Note: the PDK is modified. The flow below ran on ASAP7 with modified .lib files, in which the cells' delays, pin capacitances and power were randomly rescaled. The results are therefore not those of the original ASAP7. The other PDK files (.lef, .gds, wire RC) are unchanged.

$ cat config.mk
export PLATFORM = asap7
export DESIGN_NAME = fpga_input_conditioner_flat
export DESIGN_NICKNAME = d
export VERILOG_FILES = /design/src/rtl/fpga_input_conditioner_if.sv /design/src/rtl/fpga_input_conditioner.sv /design/src/flat_wrapper.sv
export SDC_FILE = /design/constraint.sdc
export NUM_CORES = 1
export LEC_CHECK = 0
export BUFFER_PORTS_ARGS = -buffer_cell BUFx2_ASAP7_75t_R
export CELL_PAD_IN_SITES_DETAIL_PLACEMENT = 1
export CELL_PAD_IN_SITES_GLOBAL_PLACEMENT = 1
export CORE_MARGIN = 1
export CORE_UTILIZATION = 56
export CORNER = TC
export CTS_CLUSTER_DIAMETER = 15
export DETAILED_ROUTE_END_ITERATION = 10
export PLACE_DENSITY = 0.89
export RECOVER_POWER = 25
export SETUP_SLACK_MARGIN = 50.0
export SYNTH_ARGS = -nofsm -noshare
export SYNTH_HDL_FRONTEND = slang
export SYNTH_SLANG_ARGS = --single-unit
export TC_NLDM_LIB_FILES = /design/modified/asap7sc7p5t_AO_RVT_TT_nldm_211120.lib /design/modified/asap7sc7p5t_INVBUF_RVT_TT_nldm_220122.lib /design/modified/asap7sc7p5t_OA_RVT_TT_nldm_211120.lib /design/modified/asap7sc7p5t_SIMPLE_RVT_TT_nldm_211120.lib /design/modified/asap7sc7p5t_SEQ_RVT_TT_nldm_220123.lib
$ cat constraint.sdc
# times in ps, capacitances in fF
create_clock -name QClk -period 1333 [get_ports QClk]
set_clock_uncertainty 10 [all_clocks]
set_input_delay 266.6 -clock QClk [delete_from_list [all_inputs] [get_ports QClk]]
set_output_delay 266.6 -clock QClk [all_outputs]
set_load 5 [all_outputs]
$ cat src/rtl/fpga_input_conditioner_if.sv
// Board-pin / core-side signal bundle for the input conditioner.
// The slave side is the conditioner itself: it takes raw pins and returns clean levels and pulses.
// The master side is whoever drives the pins and consumes the conditioned signals.
interface fpga_input_conditioner_if #(
   parameter int NUM_BTN = 2,
   parameter int NUM_SW  = 10
);
   logic [NUM_BTN-1:0] ButtonRaw;
   logic [NUM_SW-1:0]  SwitchRaw;
   logic [NUM_BTN-1:0] ButtonPressed;
   logic [NUM_BTN-1:0] ButtonPressPulse;
   logic [NUM_BTN-1:0] ButtonReleasePulse;
   logic [NUM_SW-1:0]  SwitchStable;
   logic               SwitchChanged;
   logic [NUM_SW-1:0]  SwitchChangeMask;

   modport master (
      output ButtonRaw, SwitchRaw,
      input  ButtonPressed, ButtonPressPulse, ButtonReleasePulse,
      input  SwitchStable, SwitchChanged, SwitchChangeMask
   );

   modport slave (
      input  ButtonRaw, SwitchRaw,
      output ButtonPressed, ButtonPressPulse, ButtonReleasePulse,
      output SwitchStable, SwitchChanged, SwitchChangeMask
   );
endinterface

$ cat src/rtl/fpga_input_conditioner.sv
// Synchronizes and debounces DE10-Lite push-buttons and slide switches for the lotr core.
// Buttons and switches share one vector of independent channels: bits [NUM_BTN-1:0] are
// buttons (active-low pins, idle at 1), the upper NUM_SW bits are switches (idle at 0).
// A channel adopts a new level only after DEBOUNCE_CYCLES consecutive cycles of disagreement;
// any cycle of agreement discards the partial count. Edge pulses and the switch change mask
// are registered one edge after the debounced level moves.
module fpga_input_conditioner #(
   parameter int NUM_BTN         = 2,
   parameter int NUM_SW          = 10,
   parameter int DEBOUNCE_CYCLES = 50000,
   parameter int CNT_W           = $clog2(DEBOUNCE_CYCLES)
) (
   input logic                     QClk,
   input logic                     RstQnnnH,
   fpga_input_conditioner_if.slave io
);
   localparam int                NUM_CH  = NUM_BTN + NUM_SW;
   localparam logic [NUM_CH-1:0] RST_VAL = {{NUM_SW{1'b0}}, {NUM_BTN{1'b1}}};
   localparam logic [CNT_W-1:0]  CNT_MAX = CNT_W'(DEBOUNCE_CYCLES - 1);

   logic [NUM_CH-1:0]  raw;
   logic [NUM_CH-1:0]  sync1;
   logic [NUM_CH-1:0]  sync2;
   logic [NUM_CH-1:0]  stable;
   logic [NUM_CH-1:0]  stable_d;
   logic [CNT_W-1:0]   cnt [NUM_CH];
   logic [NUM_BTN-1:0] press_q;
   logic [NUM_BTN-1:0] release_q;
   logic [NUM_SW-1:0]  mask_q;

   assign raw = {io.SwitchRaw, io.ButtonRaw};

   // Two-flop synchronizer on every raw pin; buttons reset to released, switches to down.
   // NOTE: reset is asynchronous so an asserted RstQnnnH clears state even without a clock edge.
   always_ff @(posedge QClk or posedge RstQnnnH) begin
      if (RstQnnnH) begin
         sync1 <= RST_VAL;
         sync2 <= RST_VAL;
      end else begin
         // NOTE: non-blocking assignment keeps sync2 one stage behind sync1; blocking would collapse the chain.
         sync1 <= raw;
         sync2 <= sync1;
      end
   end

   // Per-channel debounce: count cycles of disagreement, adopt sync2 on the Nth one.
   always_ff @(posedge QClk or posedge RstQnnnH) begin
      if (RstQnnnH) begin
         stable <= RST_VAL;
         // NOTE: the counter array is control state, not storage, so every entry is reset.
         for (int i = 0; i < NUM_CH; i++) cnt[i] <= '0;
      end else begin
         for (int i = 0; i < NUM_CH; i++) begin
            if (sync2[i] == stable[i]) begin
               cnt[i] <= '0;
            end else if (cnt[i] == CNT_MAX) begin
               stable[i] <= sync2[i];
               cnt[i]    <= '0;
            end else begin
               cnt[i] <= cnt[i] + CNT_W'(1);
            end
         end
      end
   end

   // Edge detection one edge after the level: press/release pulses and the switch change mask.
   always_ff @(posedge QClk or posedge RstQnnnH) begin
      if (RstQnnnH) begin
         stable_d  <= RST_VAL;
         press_q   <= '0;
         release_q <= '0;
         mask_q    <= '0;
      end else begin
         stable_d  <= stable;
         press_q   <= stable_d[NUM_BTN-1:0] & ~stable[NUM_BTN-1:0];
         release_q <= ~stable_d[NUM_BTN-1:0] & stable[NUM_BTN-1:0];
         mask_q    <= stable[NUM_CH-1:NUM_BTN] ^ stable_d[NUM_CH-1:NUM_BTN];
      end
   end

   assign io.ButtonPressed      = ~stable[NUM_BTN-1:0];
   assign io.ButtonPressPulse   = press_q;
   assign io.ButtonReleasePulse = release_q;
   assign io.SwitchStable       = stable[NUM_CH-1:NUM_BTN];
   assign io.SwitchChangeMask   = mask_q;
   assign io.SwitchChanged      = |mask_q;
endmodule

$ cat src/flat_wrapper.sv
// flat-port wrapper written by rule: the top's interface ports become plain ports
module fpga_input_conditioner_flat 
#(
   parameter int NUM_BTN         = 2,
   parameter int NUM_SW          = 10,
   parameter int DEBOUNCE_CYCLES = 50000,
   parameter int CNT_W           = $clog2(DEBOUNCE_CYCLES)
)
  (QClk, RstQnnnH, io_ButtonRaw, io_SwitchRaw, io_ButtonPressed, io_ButtonPressPulse, io_ButtonReleasePulse, io_SwitchStable, io_SwitchChanged, io_SwitchChangeMask);
  fpga_input_conditioner_if #(.NUM_BTN(NUM_BTN), .NUM_SW(NUM_SW)) io_i ();
  input logic QClk;
  input logic RstQnnnH;
  input wire logic [$bits(io_i.ButtonRaw)-1:0] io_ButtonRaw;
  input wire logic [$bits(io_i.SwitchRaw)-1:0] io_SwitchRaw;
  output wire logic [$bits(io_i.ButtonPressed)-1:0] io_ButtonPressed;
  output wire logic [$bits(io_i.ButtonPressPulse)-1:0] io_ButtonPressPulse;
  output wire logic [$bits(io_i.ButtonReleasePulse)-1:0] io_ButtonReleasePulse;
  output wire logic [$bits(io_i.SwitchStable)-1:0] io_SwitchStable;
  output wire logic [$bits(io_i.SwitchChanged)-1:0] io_SwitchChanged;
  output wire logic [$bits(io_i.SwitchChangeMask)-1:0] io_SwitchChangeMask;
  assign io_i.ButtonRaw = io_ButtonRaw;
  assign io_i.SwitchRaw = io_SwitchRaw;
  assign io_ButtonPressed = io_i.ButtonPressed;
  assign io_ButtonPressPulse = io_i.ButtonPressPulse;
  assign io_ButtonReleasePulse = io_i.ButtonReleasePulse;
  assign io_SwitchStable = io_i.SwitchStable;
  assign io_SwitchChanged = io_i.SwitchChanged;
  assign io_SwitchChangeMask = io_i.SwitchChangeMask;
  fpga_input_conditioner #(.NUM_BTN(NUM_BTN), .NUM_SW(NUM_SW), .DEBOUNCE_CYCLES(DEBOUNCE_CYCLES), .CNT_W(CNT_W)) u_core (.QClk(QClk), .RstQnnnH(RstQnnnH), .io(io_i));
endmodule
$ cat asap7_excerpts/config.mk
# From asap7/config.mk (excerpt)
# A value set with ?= is a default, which the design's own settings replace.
export DONT_USE_CELLS          = *x1p*_ASAP7* *xp*_ASAP7*
export DONT_USE_CELLS          += SDF* ICG*
export PLACE_DENSITY ?= 0.60
export MIN_ROUTING_LAYER       ?= M2
export MIN_CLK_ROUTING_LAYER   ?= M4
export MAX_ROUTING_LAYER       ?= M7
$ cat asap7_excerpts/tech.lef
# From asap7/lef/asap7_tech_1x_201209.lef (excerpt)
LAYER M2
  TYPE ROUTING ;
  DIRECTION HORIZONTAL ;
  WIDTH 0.018 ;
  PITCH 0.045 0.036 ;
END M2
LAYER M3
  TYPE ROUTING ;
  DIRECTION VERTICAL ;
  PITCH 0.036 ;
  WIDTH 0.018 ;
END M3
LAYER M4
  TYPE ROUTING ;
  DIRECTION HORIZONTAL ;
  PITCH 0.048 ;
  WIDTH 0.024 ;
END M4
LAYER M5
  TYPE ROUTING ;
  DIRECTION VERTICAL ;
  PITCH 0.048 ;
  WIDTH 0.024 ;
END M5
LAYER M6
  TYPE ROUTING ;
  DIRECTION HORIZONTAL ;
  PITCH 0.064 ;
  WIDTH 0.032 ;
END M6
LAYER M7
  TYPE ROUTING ;
  DIRECTION VERTICAL ;
  PITCH 0.064 ;
  WIDTH 0.032 ;
  TYPE ROUTING ;
  DIRECTION VERTICAL ;
END M7
# From asap7/lef/asap7sc7p5t_28_R_1x_220121a.lef (excerpt)
SITE asap7sc7p5t
  CLASS CORE ;
  SIZE 0.054 BY 0.270 ;
END asap7sc7p5t
$ cat asap7_excerpts/setRC.tcl
# From asap7/setRC.tcl (excerpt)
# kohm/um and fF/um, for estimates until the routed wires are extracted.
set_layer_rc -layer M2 -resistance 4.62311E-02 -capacitance 1.84542E-01
set_layer_rc -layer M3 -resistance 3.63251E-02 -capacitance 1.53955E-01
set_layer_rc -layer M4 -resistance 2.03083E-02 -capacitance 1.89434E-01
set_layer_rc -layer M5 -resistance 1.93005E-02 -capacitance 1.71593E-01
set_layer_rc -layer M6 -resistance 1.18619E-02 -capacitance 1.76146E-01
set_layer_rc -layer M7 -resistance 1.25311E-02 -capacitance 1.47030E-01
set_wire_rc -signal -resistance 3.23151E-02 -capacitance 1.73323E-01
set_wire_rc -clock -resistance 5.13971E-02 -capacitance 1.44549E-01
$ cat asap7_excerpts/modified/cells.lib
/* Modified .lib (not the original ASAP7 values) */
/* An excerpt, not the whole library; the values are the modified ones that the flow read. Cells:
   for some kinds of gate, the type with the most total area after synthesis of the first run. It
   also covers part of the worst setup path after layout of the first run. Delay tables are given
   for some arcs of that path, cut to the rows and columns near its slews and loads. Further tables
   are examples, with their first few index points only. Units and nominal conditions, the same in
   each file, are given once. Other cells, attributes and tables are omitted. */
/* /design/modified/asap7sc7p5t_AO_RVT_TT_nldm_211120.lib (modified) */
library (asap7sc7p5t_AO_RVT_TT_nldm_211120) {
  delay_model : table_lookup;
  capacitive_load_unit (1,ff);
  leakage_power_unit : "1pW";
  time_unit : "1ps";
  voltage_unit : "1V";
  nom_voltage : 0.7;
  lu_table_template (delay_template_7x7_x1) {
    variable_1 : input_net_transition;
    variable_2 : total_output_net_capacitance;
  }
  cell (AOI21x1_ASAP7_75t_R) {
    area : 0.11664;
    leakage_power () {
      value : 123.15;
    }
    pin (Y) {
      direction : output;
      function : "(!A1 * !B) + (!A2 * !B)";
      max_capacitance : 23.04;
      timing () {
        related_pin : "A1";
        timing_sense : negative_unate;
        timing_type : combinational;
        cell_rise (delay_template_7x7_x1) {
          index_1 ("5, 10");
          index_2 ("0.36, 0.72");
          values ( \
            "6.16799, 7.32148", \
            "7.10947, 8.25202" \
          );
        }
      }
    }
    pin (A1) {
      direction : input;
      capacitance : 0.734263;
    }
    pin (A2) {
      direction : input;
      capacitance : 0.635771;
    }
    pin (B) {
      direction : input;
      capacitance : 0.748684;
    }
  }
}
/* /design/modified/asap7sc7p5t_INVBUF_RVT_TT_nldm_220122.lib (modified) */
library (asap7sc7p5t_INVBUF_RVT_TT_nldm_211120) {
  lu_table_template (delay_template_7x7_x1) {
    variable_1 : input_net_transition;
    variable_2 : total_output_net_capacitance;
  }
  cell (BUFx2_ASAP7_75t_R) {
    area : 0.0729;
    leakage_power () {
      value : 105.048;
    }
    pin (Y) {
      direction : output;
      function : "A";
      max_capacitance : 92.16;
      timing () {
        related_pin : "A";
        timing_sense : positive_unate;
        timing_type : combinational;
        cell_fall (delay_template_7x7_x1) {
          index_1 ("5, 10");
          index_2 ("2.88, 5.76, 11.52");
          values ( \
            "17.2142, 21.4244, 29.167", \
            "18.5798, 22.7905, 30.5334" \
          );
        }
      }
    }
    pin (A) {
      direction : input;
      capacitance : 0.411395;
    }
  }
  cell (INVx1_ASAP7_75t_R) {
    area : 0.04374;
    leakage_power () {
      value : 61.3906;
    }
    pin (Y) {
      direction : output;
      function : "!A";
      max_capacitance : 46.08;
      timing () {
        related_pin : "A";
        timing_sense : negative_unate;
        timing_type : combinational;
        cell_fall (delay_template_7x7_x1) {
          index_1 ("10, 20, 40");
          index_2 ("0.72, 1.44");
          values ( \
            "6.24755, 8.22928", \
            "8.18594, 10.8332", \
            "10.7479, 14.4363" \
          );
        }
      }
    }
    pin (A) {
      direction : input;
      capacitance : 0.557935;
    }
  }
}
/* /design/modified/asap7sc7p5t_OA_RVT_TT_nldm_211120.lib (modified) */
library (asap7sc7p5t_OA_RVT_TT_nldm_211120) {
  lu_table_template (delay_template_7x7_x1) {
    variable_1 : input_net_transition;
    variable_2 : total_output_net_capacitance;
  }
  power_lut_template (power_template_7x7_x1) {
    variable_1 : input_transition_time;
    variable_2 : total_output_net_capacitance;
  }
  cell (OAI21x1_ASAP7_75t_R) {
    area : 0.11664;
    leakage_power () {
      value : 138.684;
    }
    pin (Y) {
      direction : output;
      function : "(!A1 * !A2) + (!B)";
      max_capacitance : 46.08;
      timing () {
        related_pin : "A1";
        timing_sense : negative_unate;
        timing_type : combinational;
        cell_rise (delay_template_7x7_x1) {
          index_1 ("5, 10, 20");
          index_2 ("0.72, 1.44");
          values ( \
            "8.57523, 10.9406", \
            "9.83434, 12.2234", \
            "12.446, 14.9591" \
          );
        }
      }
      internal_power () {
        related_pin : "B";
        when : "(!A1 * A2)";
        rise_power (power_template_7x7_x1) {
          index_1 ("5, 10, 20");
          index_2 ("0.72, 1.44");
          values ( \
            "0.227811, 0.230258", \
            "0.221175, 0.225606", \
            "0.218291, 0.219586" \
          );
        }
      }
    }
    pin (A1) {
      direction : input;
      capacitance : 1.0679;
    }
    pin (A2) {
      direction : input;
      capacitance : 0.914397;
    }
    pin (B) {
      direction : input;
      capacitance : 1.20066;
    }
  }
}
/* /design/modified/asap7sc7p5t_SIMPLE_RVT_TT_nldm_211120.lib (modified) */
library (asap7sc7p5t_SIMPLE_RVT_TT_nldm_211120) {
  lu_table_template (delay_template_7x7_x1) {
    variable_1 : input_net_transition;
    variable_2 : total_output_net_capacitance;
  }
  power_lut_template (power_template_7x7_x1) {
    variable_1 : input_transition_time;
    variable_2 : total_output_net_capacitance;
  }
  cell (AND3x1_ASAP7_75t_R) {
    area : 0.08748;
    leakage_power () {
      value : 113.859;
    }
    pin (Y) {
      direction : output;
      function : "(A * B * C)";
      max_capacitance : 46.08;
    }
    pin (A) {
      direction : input;
      capacitance : 0.513087;
    }
    pin (B) {
      direction : input;
      capacitance : 0.481123;
    }
    pin (C) {
      direction : input;
      capacitance : 0.480492;
    }
  }
  cell (AND4x1_ASAP7_75t_R) {
    area : 0.10206;
    pin (Y) {
      direction : output;
      function : "(A * B * C * D)";
      max_capacitance : 46.08;
      timing () {
        related_pin : "C";
        timing_sense : positive_unate;
        timing_type : combinational;
        cell_rise (delay_template_7x7_x1) {
          index_1 ("5, 10, 20, 40");
          index_2 ("0.72, 1.44");
          values ( \
            "28.8315, 32.9516", \
            "29.8475, 33.9551", \
            "31.6532, 35.7583", \
            "34.9618, 39.1055" \
          );
        }
      }
      timing () {
        related_pin : "D";
        timing_sense : positive_unate;
        timing_type : combinational;
        cell_rise (delay_template_7x7_x1) {
          index_1 ("20, 40, 80");
          index_2 ("0.72, 1.44");
          values ( \
            "31.7348, 35.8465", \
            "34.3096, 38.4757", \
            "38.1798, 42.4254" \
          );
        }
      }
    }
    pin (A) {
      direction : input;
      capacitance : 0.517319;
    }
    pin (B) {
      direction : input;
      capacitance : 0.480693;
    }
    pin (C) {
      direction : input;
      capacitance : 0.477894;
    }
    pin (D) {
      direction : input;
      capacitance : 0.493968;
    }
  }
  cell (NAND2x1_ASAP7_75t_R) {
    area : 0.08748;
    leakage_power () {
      value : 66.6019;
    }
    pin (Y) {
      direction : output;
      function : "(!A) + (!B)";
      max_capacitance : 46.08;
      timing () {
        related_pin : "A";
        timing_sense : negative_unate;
        timing_type : combinational;
        cell_rise (delay_template_7x7_x1) {
          index_1 ("5, 10, 20");
          index_2 ("0.72, 1.44, 2.88");
          values ( \
            "6.74512, 8.67185, 12.4298", \
            "7.86013, 9.8501, 13.5955", \
            "10.238, 12.1904, 15.9823" \
          );
        }
      }
    }
    pin (A) {
      direction : input;
      capacitance : 0.762441;
    }
    pin (B) {
      direction : input;
      capacitance : 0.762555;
    }
  }
  cell (NOR3x1_ASAP7_75t_R) {
    area : 0.16038;
    leakage_power () {
      value : 74.0119;
    }
    pin (Y) {
      direction : output;
      function : "(!A * !B * !C)";
      max_capacitance : 46.08;
      timing () {
        related_pin : "A";
        timing_sense : negative_unate;
        timing_type : combinational;
        cell_rise (delay_template_7x7_x1) {
          index_1 ("5, 10");
          index_2 ("0.72, 1.44, 2.88");
          values ( \
            "7.42231, 9.84239, 14.5433", \
            "8.51318, 11.0004, 15.6664" \
          );
        }
      }
    }
    pin (A) {
      direction : input;
      capacitance : 0.960563;
    }
    pin (B) {
      direction : input;
      capacitance : 0.933093;
    }
    pin (C) {
      direction : input;
      capacitance : 0.901696;
    }
  }
  cell (OR4x1_ASAP7_75t_R) {
    area : 0.10206;
    leakage_power () {
      value : 78.1677;
    }
    pin (Y) {
      direction : output;
      function : "(A) + (B) + (C) + (D)";
      max_capacitance : 46.08;
      timing () {
        related_pin : "A";
        timing_sense : positive_unate;
        timing_type : combinational;
        cell_rise (delay_template_7x7_x1) {
          index_1 ("5, 10, 20");
          index_2 ("0.72, 1.44");
          values ( \
            "8.50279, 10.4342", \
            "9.57058, 11.4928", \
            "11.407, 13.3304" \
          );
        }
      }
      internal_power () {
        related_pin : "D";
        rise_power (power_template_7x7_x1) {
          index_1 ("5, 10");
          index_2 ("0.72, 1.44");
          values ( \
            "0.0663747, 0.0691056", \
            "0.0642531, 0.0668535" \
          );
        }
      }
    }
    pin (A) {
      direction : input;
      capacitance : 0.560404;
    }
    pin (B) {
      direction : input;
      capacitance : 0.518744;
    }
    pin (C) {
      direction : input;
      capacitance : 0.51491;
    }
    pin (D) {
      direction : input;
      capacitance : 0.533198;
    }
  }
  cell (TIEHIx1_ASAP7_75t_R) {
    area : 0.04374;
    leakage_power () {
      value : 0.666393;
    }
    pin (H) {
      direction : output;
      function : "1";
    }
  }
  cell (XOR2x2_ASAP7_75t_R) {
    area : 0.16038;
    leakage_power () {
      value : 181.864;
    }
    pin (Y) {
      direction : output;
      function : "(A * !B) + (!A * B)";
      max_capacitance : 92.16;
      timing () {
        related_pin : "A";
        timing_sense : positive_unate;
        timing_type : combinational;
        when : "!B";
        cell_rise (delay_template_7x7_x1) {
          index_1 ("5, 10, 20");
          index_2 ("1.44, 2.88, 5.76");
          values ( \
            "12.9905, 15.1936, 18.9694", \
            "13.6708, 15.8724, 19.6481", \
            "14.9322, 17.1235, 20.8861" \
          );
        }
      }
    }
    pin (A) {
      direction : input;
      capacitance : 0.911629;
    }
    pin (B) {
      direction : input;
      capacitance : 0.962311;
    }
  }
}
/* /design/modified/asap7sc7p5t_SEQ_RVT_TT_nldm_220123.lib (modified) */
library (asap7sc7p5t_SEQ_RVT_TT_nldm_220123) {
  lu_table_template (delay_template_7x7) {
    variable_1 : input_net_transition;
    variable_2 : total_output_net_capacitance;
  }
  power_lut_template (passive_power_template_7x1) {
    variable_1 : input_transition_time;
  }
  cell (DFFASRHQNx1_ASAP7_75t_R) {
    area : 0.37908;
    leakage_power () {
      value : 199.103;
    }
    pin (QN) {
      direction : output;
      function : "IQN";
      max_capacitance : 46.08;
      timing () {
        related_pin : "CLK";
        timing_sense : non_unate;
        timing_type : rising_edge;
        cell_rise (delay_template_7x7) {
          index_1 ("5, 10, 20, 40");
          index_2 ("0.72, 1.44, 2.88, 5.76");
          values ( \
            "41.5417, 45.7428, 52.6513, 64.078", \
            "42.9387, 47.1384, 54.0516, 65.4791", \
            "45.6565, 49.8703, 56.7761, 68.1996", \
            "50.1756, 54.3765, 61.2911, 72.7178" \
          );
        }
      }
    }
    pin (CLK) {
      direction : input;
      capacitance : 0.36569;
      internal_power () {
        when : "(!D * !RESETN * !SETN * !QN)";
        rise_power (passive_power_template_7x1) {
          index_1 ("5, 10");
          values ( \
            "0.293715, 0.290519" \
          );
        }
      }
    }
    pin (D) {
      direction : input;
      capacitance : 0.443726;
    }
    pin (RESETN) {
      direction : input;
      capacitance : 0.584434;
    }
    pin (SETN) {
      direction : input;
      capacitance : 0.852766;
    }
    ff (IQN,IQNN) {
      clear : "!SETN";
      clocked_on : "CLK";
      next_state : "!D";
      preset : "!RESETN";
    }
  }
}
The following results are with the modified .lib, not the original.
# ---- Cells and area after synthesis of the first run, for the excerpt's cell types
# cell n area_um2
set synth_cells_by_type {}
lappend synth_cells_by_type {DFFASRHQNx1 254 96.286}
lappend synth_cells_by_type {OAI21x1 81 9.448}
lappend synth_cells_by_type {OR4x1 87 8.879}
lappend synth_cells_by_type {AND3x1 97 8.486}
lappend synth_cells_by_type {XOR2x2 50 8.019}
lappend synth_cells_by_type {NAND2x1 67 5.861}
lappend synth_cells_by_type {INVx1 114 4.986}
lappend synth_cells_by_type {BUFx2 66 4.811}
lappend synth_cells_by_type {AND4x1 23 2.347}
lappend synth_cells_by_type {AOI21x1 11 1.283}
lappend synth_cells_by_type {NOR3x1 8 1.283}
lappend synth_cells_by_type {TIEHIx1 1 0.044}
lappend synth_cells_by_type {{other types (16)} 273 28.198}
lappend synth_cells_by_type {{all cells} 1132 179.932}

# ---- Worst setup path after layout of the first run, arc by arc
# With extracted wires. A load is pins plus wire; the timer also models wire resistance, so a delay can differ from the table's value at that load.
dict set report layout_launch {
  path_kind {reg2out}
  launch_clk_at_ps 67.8
}
# cell pins edges input_wire_delay_ps input_slew_ps fanout load_fF arc_delay_ps
set layout_path_arcs {}
lappend layout_path_arcs {DFFASRHQNx1 CLK->QN rise->rise 0.0 10.2 2 1.79 48.8}
lappend layout_path_arcs {AND4x1 D->Y rise->rise 0.2 24.2 1 0.53 31.1}
lappend layout_path_arcs {AND4x1 C->Y rise->rise 0.0 12.6 1 0.59 29.5}
lappend layout_path_arcs {INVx1 A->Y rise->fall 0.0 13.2 1 0.54 6.3}
lappend layout_path_arcs {BUFx2 A->Y fall->fall 0.0 6.0 1 5.28 20.6}
dict set report layout_path_end {
  arrival_time_ps 205.1
  required_ps 1056.4
  setup_slack_ps 851.3
}

The following results are with the modified .lib, not the original.
==> metrics.yaml, run 1 <==
outcome:
  run_status: "finished clean"
place:
  post-dp-hpwl_microns: 2050
  port_buffers: 40
  replace_congestion: 0.539
setup_path:
  critical_path_required_ps: 1056
  worst_path_dominant_cell_family: "simple AND/OR/NAND/NOR gates"
  critical-path-top-cell-by-count: "AND4x1"
  timing_worst_setup_path_type: "reg2out"
  max_stage_delay_ps: 49
  critPathCaptureType: "output port"
  critical_path.startpoint_type: "flip-flop"
  cp_num_buf_inv: 2
  crit_chain: "AND4x1 > AND4x1 > INVx1 > BUFx2"
  cpMaxStageDelayCell: "DFFASRHQNx1"
  cp.arrival_ps: 205
  cp_max_fo: 2
layout:
  num-fill-cells: 2176
  diodes: 0
  fraction_of_final_layout_cells_with_drive_strength_greater_than_1_pct: 21.3
  layout.core_utilization_pct: 62.7
  nNetsFinal: 1392
  multiInputGateArea_sq_um: 71.6
  layout.area.seq_sq_um: 96.3
  layout_common_cells: "DFFASRHQNx1, TIEHIx1, INVx1"
  syn_to_final_growth_pct: 10.9
power:
  power_per_cell_area_mw_per_mm2: 1690
  max-vdd-ir-drop_v: 0.000549
  leakagePower_nw: 111
route:
  routed-via-count: 11000
  avgViaCountPerCell: 7.17
  drt_first_iter_violations: 357
  first_pass_iters: 4
  wl_microns: 3020
  postRouteAntennaNets: 0
  wl_per_cell_microns: 1.97
  remaining_design_rule_violation_count: 0
timing:
  rsz0062_at_grt: "false"
  timing.final.crit_share_pct: 36.1
  fmax_ghz: 2.08
  period_minus_slack_ps: 482
  maxSlewViolCount: 0
  setup_tns_ps: 0
  worst-slew-pin-transition_ps: 253
  timing_hold_violations_final: 0
  timing.final.setup_violations: 0
  timing.slew.headroom_pct: 20.8
clocking:
  cts_inserted_buffers: 36
  htreeDepth: 2
  clock_sink_count: 254
  cts-hold-fix-buffers: 0
  cts_resized: 0
  tritoncts_clock_tree: "done"
  clk_transition_reported_paths_ps: 10
  postCtsSetupBuffers: 0
  ctsLongestPathBuffers: 3
  cts.root.buffer_cell: "BUFx4"
  insertion_delay_ps: 68
die:
  chipHeight_microns: 19.9
  ioPinCount: 41
  rows: 66
  initial_utilization_pct: 56.5
  die_w_microns: 19.9
  core_region_area_sq_um: 319
  die_area_sq_um: 397
logic_synthesis:
  seq_area_frac_synth_pct: 53.5
  postSynthCellCount: 1132
  postSynthAreaPerCell_sq_um: 0.159
  dominantRegCellSynth: "DFFASRHQNx1"
  synth-warning-count: 1
  yosys_register_bits: 254
  post_synth_instance_area_sq_um: 180
  synth_cell_type_count: 28
  ys_async_sr_fraction_pct: 100
worst_hold_path:
  worst_hold_path_type: "reg2reg"
global_routing:
  number_of_global_route_vias_before_repair: 10800
  grt_pass1_wl_microns: 5080
  grt_start_max_net_pins: 146
  grt.overflow.total: 0
  groute.usage.overall_pct: 9.52
flow_run:
  max-cap-violations: 0
[cells by family (layout without fill, tap and decap cells)]
| kind of cell | after synthesis | after routing | synth area share, % |
|---|---|---|---|
| and+or+nand+nor | 476 | 476 | 25.1 |
| DFF | 254 | 254 | 53.5 |
| buffers and inverters | 200 | 218 | 6.64 |
| AOI/OAI and AO/OA | 138 | 138 | 9.10 |
| xor gates and xnor gates | 63 | 63 | 5.62 |
| other | 1 | 254 | 0.0243 |
[area by class of cell]
cell class              count  area share, %
tie cells                 254           5.57
multi-input cells         677           35.9
inverters                 114           2.52
flip-flops and latches    254           48.2
clock buffers              59           4.19
repair buffers             41           1.53
well taps                 132           1.93
clock inverters             4          0.117
[worst reg2reg max path, stage by stage (launching register included)]
cell and delay, ps:
DFFASRHQNx1 63, OR5x1 37, OR4x1 50, OAI21x1 20, AND4x2 35
[power breakdown]
part           switching, mW  internal, mW
Combinational         0.0122       0.00464
Sequential           0.00472         0.150
Clock                 0.0680        0.0978
[through the flow]
step                instance area, sq um  power, mW  std cells  worst slack, ps  hold WS, ps
floorplan                            191      0.172       1385              459         26.3
global placement                     191      0.173       1472              892         26.5
detailed placement                   191      0.174       1472              887         26.9
CTS                                  200      0.340       1535              847         24.5
global route                         200      0.350       1535              841         25.7
finish                               200      0.337       1535              851         23.8
[synthesized netlist by cell type (2+ instances only)]
cell         count  share of area (%)
NOR3x1           8               0.71
BUFx2           66                2.7
OA21x2          11               0.62
OR2x2           33                1.6
INVx1          114                2.8
BUFx6f           7               0.57
OR5x1           27                1.8
AND5x1           5               0.32
OAI21x1         81                5.3
AND2x2          46                2.2
XOR2x2          50                4.5
AO21x1           3               0.15
OA211x2         27                1.8
OA31x2           4               0.49
AND4x2           9               0.58
OR3x1           61                3.0
AOI21x1         11               0.71
BUFx3           13               0.63
NAND2x1         67                3.3
OR4x1           87                4.9
XNOR2x2         13                1.2
AND3x1          97                4.7
NAND3x1          2               0.18
NOR2x1          11               0.53
DFFASRHQNx1    254                 54
AND4x1          23                1.3
[flip-flops by register name, indices dropped and copies added (netlist names)]
signal and count:
u_core.sync2 12, u_core.stable_d 12, u_core.stable 12, u_core.io.SwitchChangeMask 10, u_core.io.ButtonPressPulse 2, u_core.sync1 12, u_core.cnt 192, u_core.io.ButtonReleasePulse 2
[layer usage]
layer	share of wire (%)	vias to the layer above	track usage [%]	routed length [microns]
M1	-	4128	-	-
M2	38	6352	21.9	1140
M3	53	454	20.6	1610
M4	6.8	65	2.13	205
M5	2.1	0	1.79	63
M6	0	0	0	0
M7	0	-	0	0
[worst paths after layout]
kind                                    end  cells past startpoint                          start  slack, ps
setup / recovery           io_SwitchChanged                      4  u_core.io.SwitchChangeMask[6]        851
hold / removal              u_core.sync2[0]                      1                u_core.sync1[0]         24
setup reg to reg             u_core.cnt[31]                      4                 u_core.cnt[16]       1103
hold reg to reg             u_core.sync2[0]                      1                u_core.sync1[0]         24
max in group asynchronous     u_core.cnt[9]                      3                       RstQnnnH        951
min in group asynchronous   u_core.cnt[174]                      2                       RstQnnnH        209
(Power assumes the default switching activity.)
==> run 2: changes to the inputs <==
CORE_UTILIZATION = 52   (was 56)
PLACE_DENSITY = 0.84   (was 0.89)
clock period = 460 ps   (was 1333 ps; I/O delays follow)
The following results are with the modified .lib, not the original.
==> metrics.yaml, run 2 (same netlist as run 1, synthesis figures left out) <==
power:
  power_per_cell_area_mw_per_mm2: 4920
  leakagePower_nw: 111
  max-vdd-ir-drop_v: 0.00160
  power.clock.fraction_pct: 49.5
  power_frac_seq_pct: 45.5
  power_internal_mw: 0.741
  comb_power_share_pct: 5.0
  switching_share_pct: 24.7
  power.switching_mw: 0.243
global_routing:
  grt_pass1_wl_microns: 5010
  groute.usage.overall_pct: 8.59
  number_of_global_route_vias_before_repair: 10700
  grt_start_max_net_pins: 81
  grt.overflow.total: 0
worst_hold_path:
  worst_hold_path_type: "in2reg"
  min_delay_worst_endpoint: "u_core.sync1[4]"
  hold_path_startpoint: "io_SwitchRaw[2]"
  hold_path_depth: 1
setup_path:
  cp_num_buf_inv: 3
  critical_path.startpoint_type: "primary input"
  critPathCaptureType: "async pin"
  cp_max_fo: 80
  crit_chain: "BUFx2 > INVx1 > BUFx6f"
  crit-reg2reg-capture: "u_core.cnt[30]"
  max_stage_delay_ps: 194
  critical_path_required_ps: 534
  cpMaxStageDelayCell: "INVx1"
  number_of_cells_on_the_worst_reg_to_reg_path: 4
  timing_worst_setup_path_type: "in2async"
  cp.arrival_ps: 405
  setup_slack_reg_to_reg_ps: 231
  r2r-start: "u_core.cnt[16]"
  worst_path_dominant_cell_family: "buffers and inverters"
clocking:
  insertion_delay_ps: 69
  postCtsSetupBuffers: 0
  clk_transition_reported_paths_ps: 10
  cts_resized: 0
  tritoncts_clock_tree: "done"
  ctsLongestPathBuffers: 3
  htreeDepth: 2
  cts_inserted_buffers: 36
  cts.root.buffer_cell: "BUFx4"
  cts-hold-fix-buffers: 0
  clock_sink_count: 254
place:
  port_buffers: 40
  detailed_place.area_sq_um: 191
  replace_congestion: 0.547
  post-dp-hpwl_microns: 2070
die:
  core_region_area_sq_um: 340
  die_w_microns: 20.6
  initial_utilization_pct: 52.9
  rows: 68
  chipHeight_microns: 20.6
  die_area_sq_um: 424
  ioPinCount: 41
timing:
  worst-slew-pin-transition_ps: 472
  whs_ps: 14.9
  setup_tns_ps: 0
  period_minus_slack_ps: 331
  timing.final.crit_share_pct: 72.0
  rsz0062_at_grt: "false"
  fmax_ghz: 3.02
  timing_hold_violations_final: 0
  timing.final.setup_violations: 0
  maxSlewViolCount: 81
  timing.slew.headroom_pct: -47.6
layout:
  diodes: 0
  max_flop_register: "u_core.cnt"
  syn_to_final_growth_pct: 11.1
  largest_reg_flops: 192
  fraction_of_final_layout_cells_with_drive_strength_greater_than_1_pct: 21.2
  layout_common_cells: "DFFASRHQNx1, TIEHIx1, INVx1"
  layout.cell_area.non_filler_sq_um: 200
  num-fill-cells: 2267
  nNetsFinal: 1394
route:
  avgViaCountPerCell: 7.17
  wl_per_cell_microns: 1.95
  remaining_design_rule_violation_count: 0
  routed-via-count: 11000
  drt_first_iter_violations: 403
  first_pass_iters: 4
  wl_microns: 3000
  postRouteAntennaNets: 0
outcome:
  violations_in_the_final_reports: "capacitance limit, slew limit"
  run_status: "complete, but fails checks"
flow_run:
  max-cap-violations: 1
[run 2: cell types whose count changed in the layout (fill, tap and decap cells not counted)]
cell and change:
BUFx4f -4, INVx3 +1, INVx1 +1, BUFx2 +3, BUFx6f +2, INVx4 -1, BUFx24 +1, INVx2 -4
[run 2: layout make-up]
class,count,area [sq um],share of cell area [%]
Timing Repair Buffer,43,3.35,1.68
Tap cell,136,3.97,1.98
Multi-Input combinational cell,677,71.6,35.8
Sequential cell,254,96.3,48.1
Inverter,114,4.99,2.49
Clock inverter,1,0.0729,0.0365
Clock buffer,59,8.56,4.28
Tie cell,254,11.1,5.56
[run 2: routing by layer]
layer | vias to the layer above | GRT usage, % | wire, microns
M7 | - | 0 | 0
M3 | 417 | 18.1 | 1580
M5 | 0 | 1.91 | 69
M2 | 6411 | 20.1 | 1170
M4 | 68 | 1.91 | 184
M1 | 4129 | - | -
M6 | 0 | 0 | 0
[run 2: worst max-delay path by stage]
stage,startpoint,slack (ps),cells after the start,endpoint
6_report,RstQnnnH,129,3,u_core.stable_d[8]
5_1_grt,RstQnnnH,111,3,u_core.stable_d[4]
4_1_cts,u_core.io.SwitchChangeMask[5],150,4,io_SwitchChanged
3_3_place_gp,u_core.io.SwitchChangeMask[6],226,4,io_SwitchChanged
3_5_place_dp,u_core.io.SwitchChangeMask[5],225,4,io_SwitchChanged
2_1_floorplan,RstQnnnH,58,1,u_core.stable[0]
[run 2: power by group through the flow]
stage	Clock, mW	Combinational (mW)	Sequential, mW
detailed placement	0	0.0486	0.455
global placement	0	0.0480	0.454
global route	0.518	0.0544	0.448
floorplan	0	0.0473	0.450
finish	0.487	0.0495	0.447
CTS	0.495	0.0489	0.447
[run 2: through the flow]
| step | power [mW] | instances | utilization, % | setup slack, ps |
|---|---|---|---|---|
| 2_1_floorplan | 0.498 | 1385 | - | 58.2 |
| 5_1_grt | 1.02 | 1538 | 58.8 | 111 |
| 3_5_place_dp | 0.503 | 1478 | 56.3 | 225 |
| 3_3_place_gp | 0.502 | 1478 | 56.3 | 226 |
| 4_1_cts | 0.991 | 1538 | 58.8 | 150 |
| 6_report | 0.984 | 1538 | 58.8 | 129 |
==> run 3: changes to the inputs <==
clock period = 330 ps   (was 460 ps; I/O delays follow)
The following results are with the modified .lib, not the original.
==> metrics.yaml, run 3 (same netlist as run 1, synthesis figures left out) <==
timing:
  timing.slew.headroom_pct: -47.1
  setup_tns_ps: 0
  fmax_ghz: 3.43
  rsz0062_at_grt: "true"
  maxSlewViolCount: 73
  worst-slew-pin-transition_ps: 471
  timing_hold_violations_final: 0
  period_minus_slack_ps: 292
  timing.final.crit_share_pct: 88.4
  timing.final.setup_violations: 0
die:
  die_area_sq_um: 424
  ioPinCount: 41
  chipHeight_microns: 20.6
  die_w_microns: 20.6
  core_region_area_sq_um: 340
  initial_utilization_pct: 52.9
  rows: 68
clocking:
  clk_transition_reported_paths_ps: 10
  clock_sink_count: 254
  insertion_delay_ps: 69
  ctsLongestPathBuffers: 3
  cts.root.buffer_cell: "BUFx4"
  cts_inserted_buffers: 36
  tritoncts_clock_tree: "done"
  htreeDepth: 2
layout:
  layout.area.seq_sq_um: 96.3
  layout.core_utilization_pct: 59.3
  nNetsFinal: 1423
  fraction_of_final_layout_cells_with_drive_strength_greater_than_1_pct: 22.6
  max_flop_register: "u_core.cnt"
  multiInputGateArea_sq_um: 71.6
  layout_common_cells: "DFFASRHQNx1, TIEHIx1, INVx1"
  diodes: 0
  syn_to_final_growth_pct: 12.0
  num-fill-cells: 2270
  largest_reg_flops: 192
worst_hold_path:
  min_delay_worst_endpoint: "u_core.sync1[7]"
  hold_path_depth: 3
  worst_hold_path_type: "in2reg"
  hold_path_startpoint: "io_SwitchRaw[5]"
setup_path:
  cp_max_fo: 72
  timing_worst_setup_path_type: "in2async"
  critical_path_required_ps: 401
  critical_path.startpoint_type: "primary input"
  setup_slack_reg_to_reg_ps: 103
  number_of_cells_on_the_worst_reg_to_reg_path: 4
  crit-reg2reg-capture: "u_core.cnt[78]"
  r2r-start: "u_core.cnt[64]"
  critPathCaptureType: "async pin"
  cp.arrival_ps: 363
power:
  max-vdd-ir-drop_v: 0.00210
  leakagePower_nw: 112
  power_per_cell_area_mw_per_mm2: 6600
global_routing:
  number_of_global_route_vias_before_repair: 10800
  groute.usage.overall_pct: 8.63
  grt.overflow.total: 0
  grt_pass1_wl_microns: 5060
  grt_start_max_net_pins: 73
route:
  routed-via-count: 11200
  wl_per_cell_microns: 1.94
  avgViaCountPerCell: 7.16
  postRouteAntennaNets: 0
  remaining_design_rule_violation_count: 0
  first_pass_iters: 4
  wl_microns: 3030
  drt_first_iter_violations: 321
place:
  replace_congestion: 0.550
  post-dp-hpwl_microns: 2100
  port_buffers: 40
flow_run:
  max-cap-violations: 1
outcome:
  run_status: "complete, but fails checks"
  violations_in_the_final_reports: "capacitance limit, slew limit"
==> run 3: through the flow <==
stage | std cells | worst slack [ps] | instance area [sq um] | power [mW] | hold slack [ps]
floorplan | 1385 | 53.1 | 191 | 0.694 | 26.3
CTS | 1562 | 51.0 | 201 | 1.34 | 0.451
global placement | 1482 | 108 | 192 | 0.701 | 26.5
finish | 1564 | 38.2 | 202 | 1.33 | 14.6
global route | 1564 | 27.4 | 202 | 1.38 | 9.60
detailed placement | 1482 | 104 | 192 | 0.703 | 26.7
==> run 3: routing by layer <==
| layer | up-vias | routed length (microns) | share of wire [%] | global-route usage, % |
|---|---|---|---|---|
| M3 | 474 | 1590 | 52 | 18.4 |
| M7 | - | 0 | 0 | 0 |
| M2 | 6476 | 1160 | 38 | 20.5 |
| M6 | 0 | 0 | 0 | 0 |
| M4 | 66 | 217 | 7.2 | 1.81 |
| M5 | 0 | 58 | 1.9 | 1.51 |
| M1 | 4184 | - | - | - |
==> run 3: timing repair <==
action,in CTS,in global routing
hold endpoints to repair,12,1
hold buffers,23,1
setup buffers,0,1
endpoints found under the setup margin,1,1
pin swaps,0,2
gates cloned,0,0
gates resized for setup,1,1
==> run 3: worst max-delay path, stage by stage <==
cell	delay, ps
BUFx2	12
INVx1	176
BUFx3	69
==> run 3: cell type report <==
cell class	count	share of cell area, %
Clock buffer	52	3.75
Clock inverter	5	0.145
Inverter	114	2.47
Multi-Input combinational cell	677	35.6
Sequential cell	254	47.8
Tap cell	136	1.97
Tie cell	254	5.51
Timing Repair Buffer	72	2.81
==> run 3: how the worst max path moves through the flow <==
stage,start,end,slack (ps),cells after the start
finish,RstQnnnH,u_core.sync2[4],38,3
global route,RstQnnnH,u_core.sync1[4],27,3
floorplan,RstQnnnH,u_core.stable[0],53,1
CTS,u_core.io.SwitchChangeMask[6],io_SwitchChanged,51,4
detailed placement,u_core.cnt[16],u_core.cnt[30],104,4
global placement,u_core.cnt[16],u_core.cnt[31],108,4
==> run 3: report_power, final <==
part           leakage [nW]  switching, mW  internal (mW)
clock                  7.86          0.270          0.362
combinational          79.0         0.0506         0.0240
sequential             25.6         0.0184          0.605
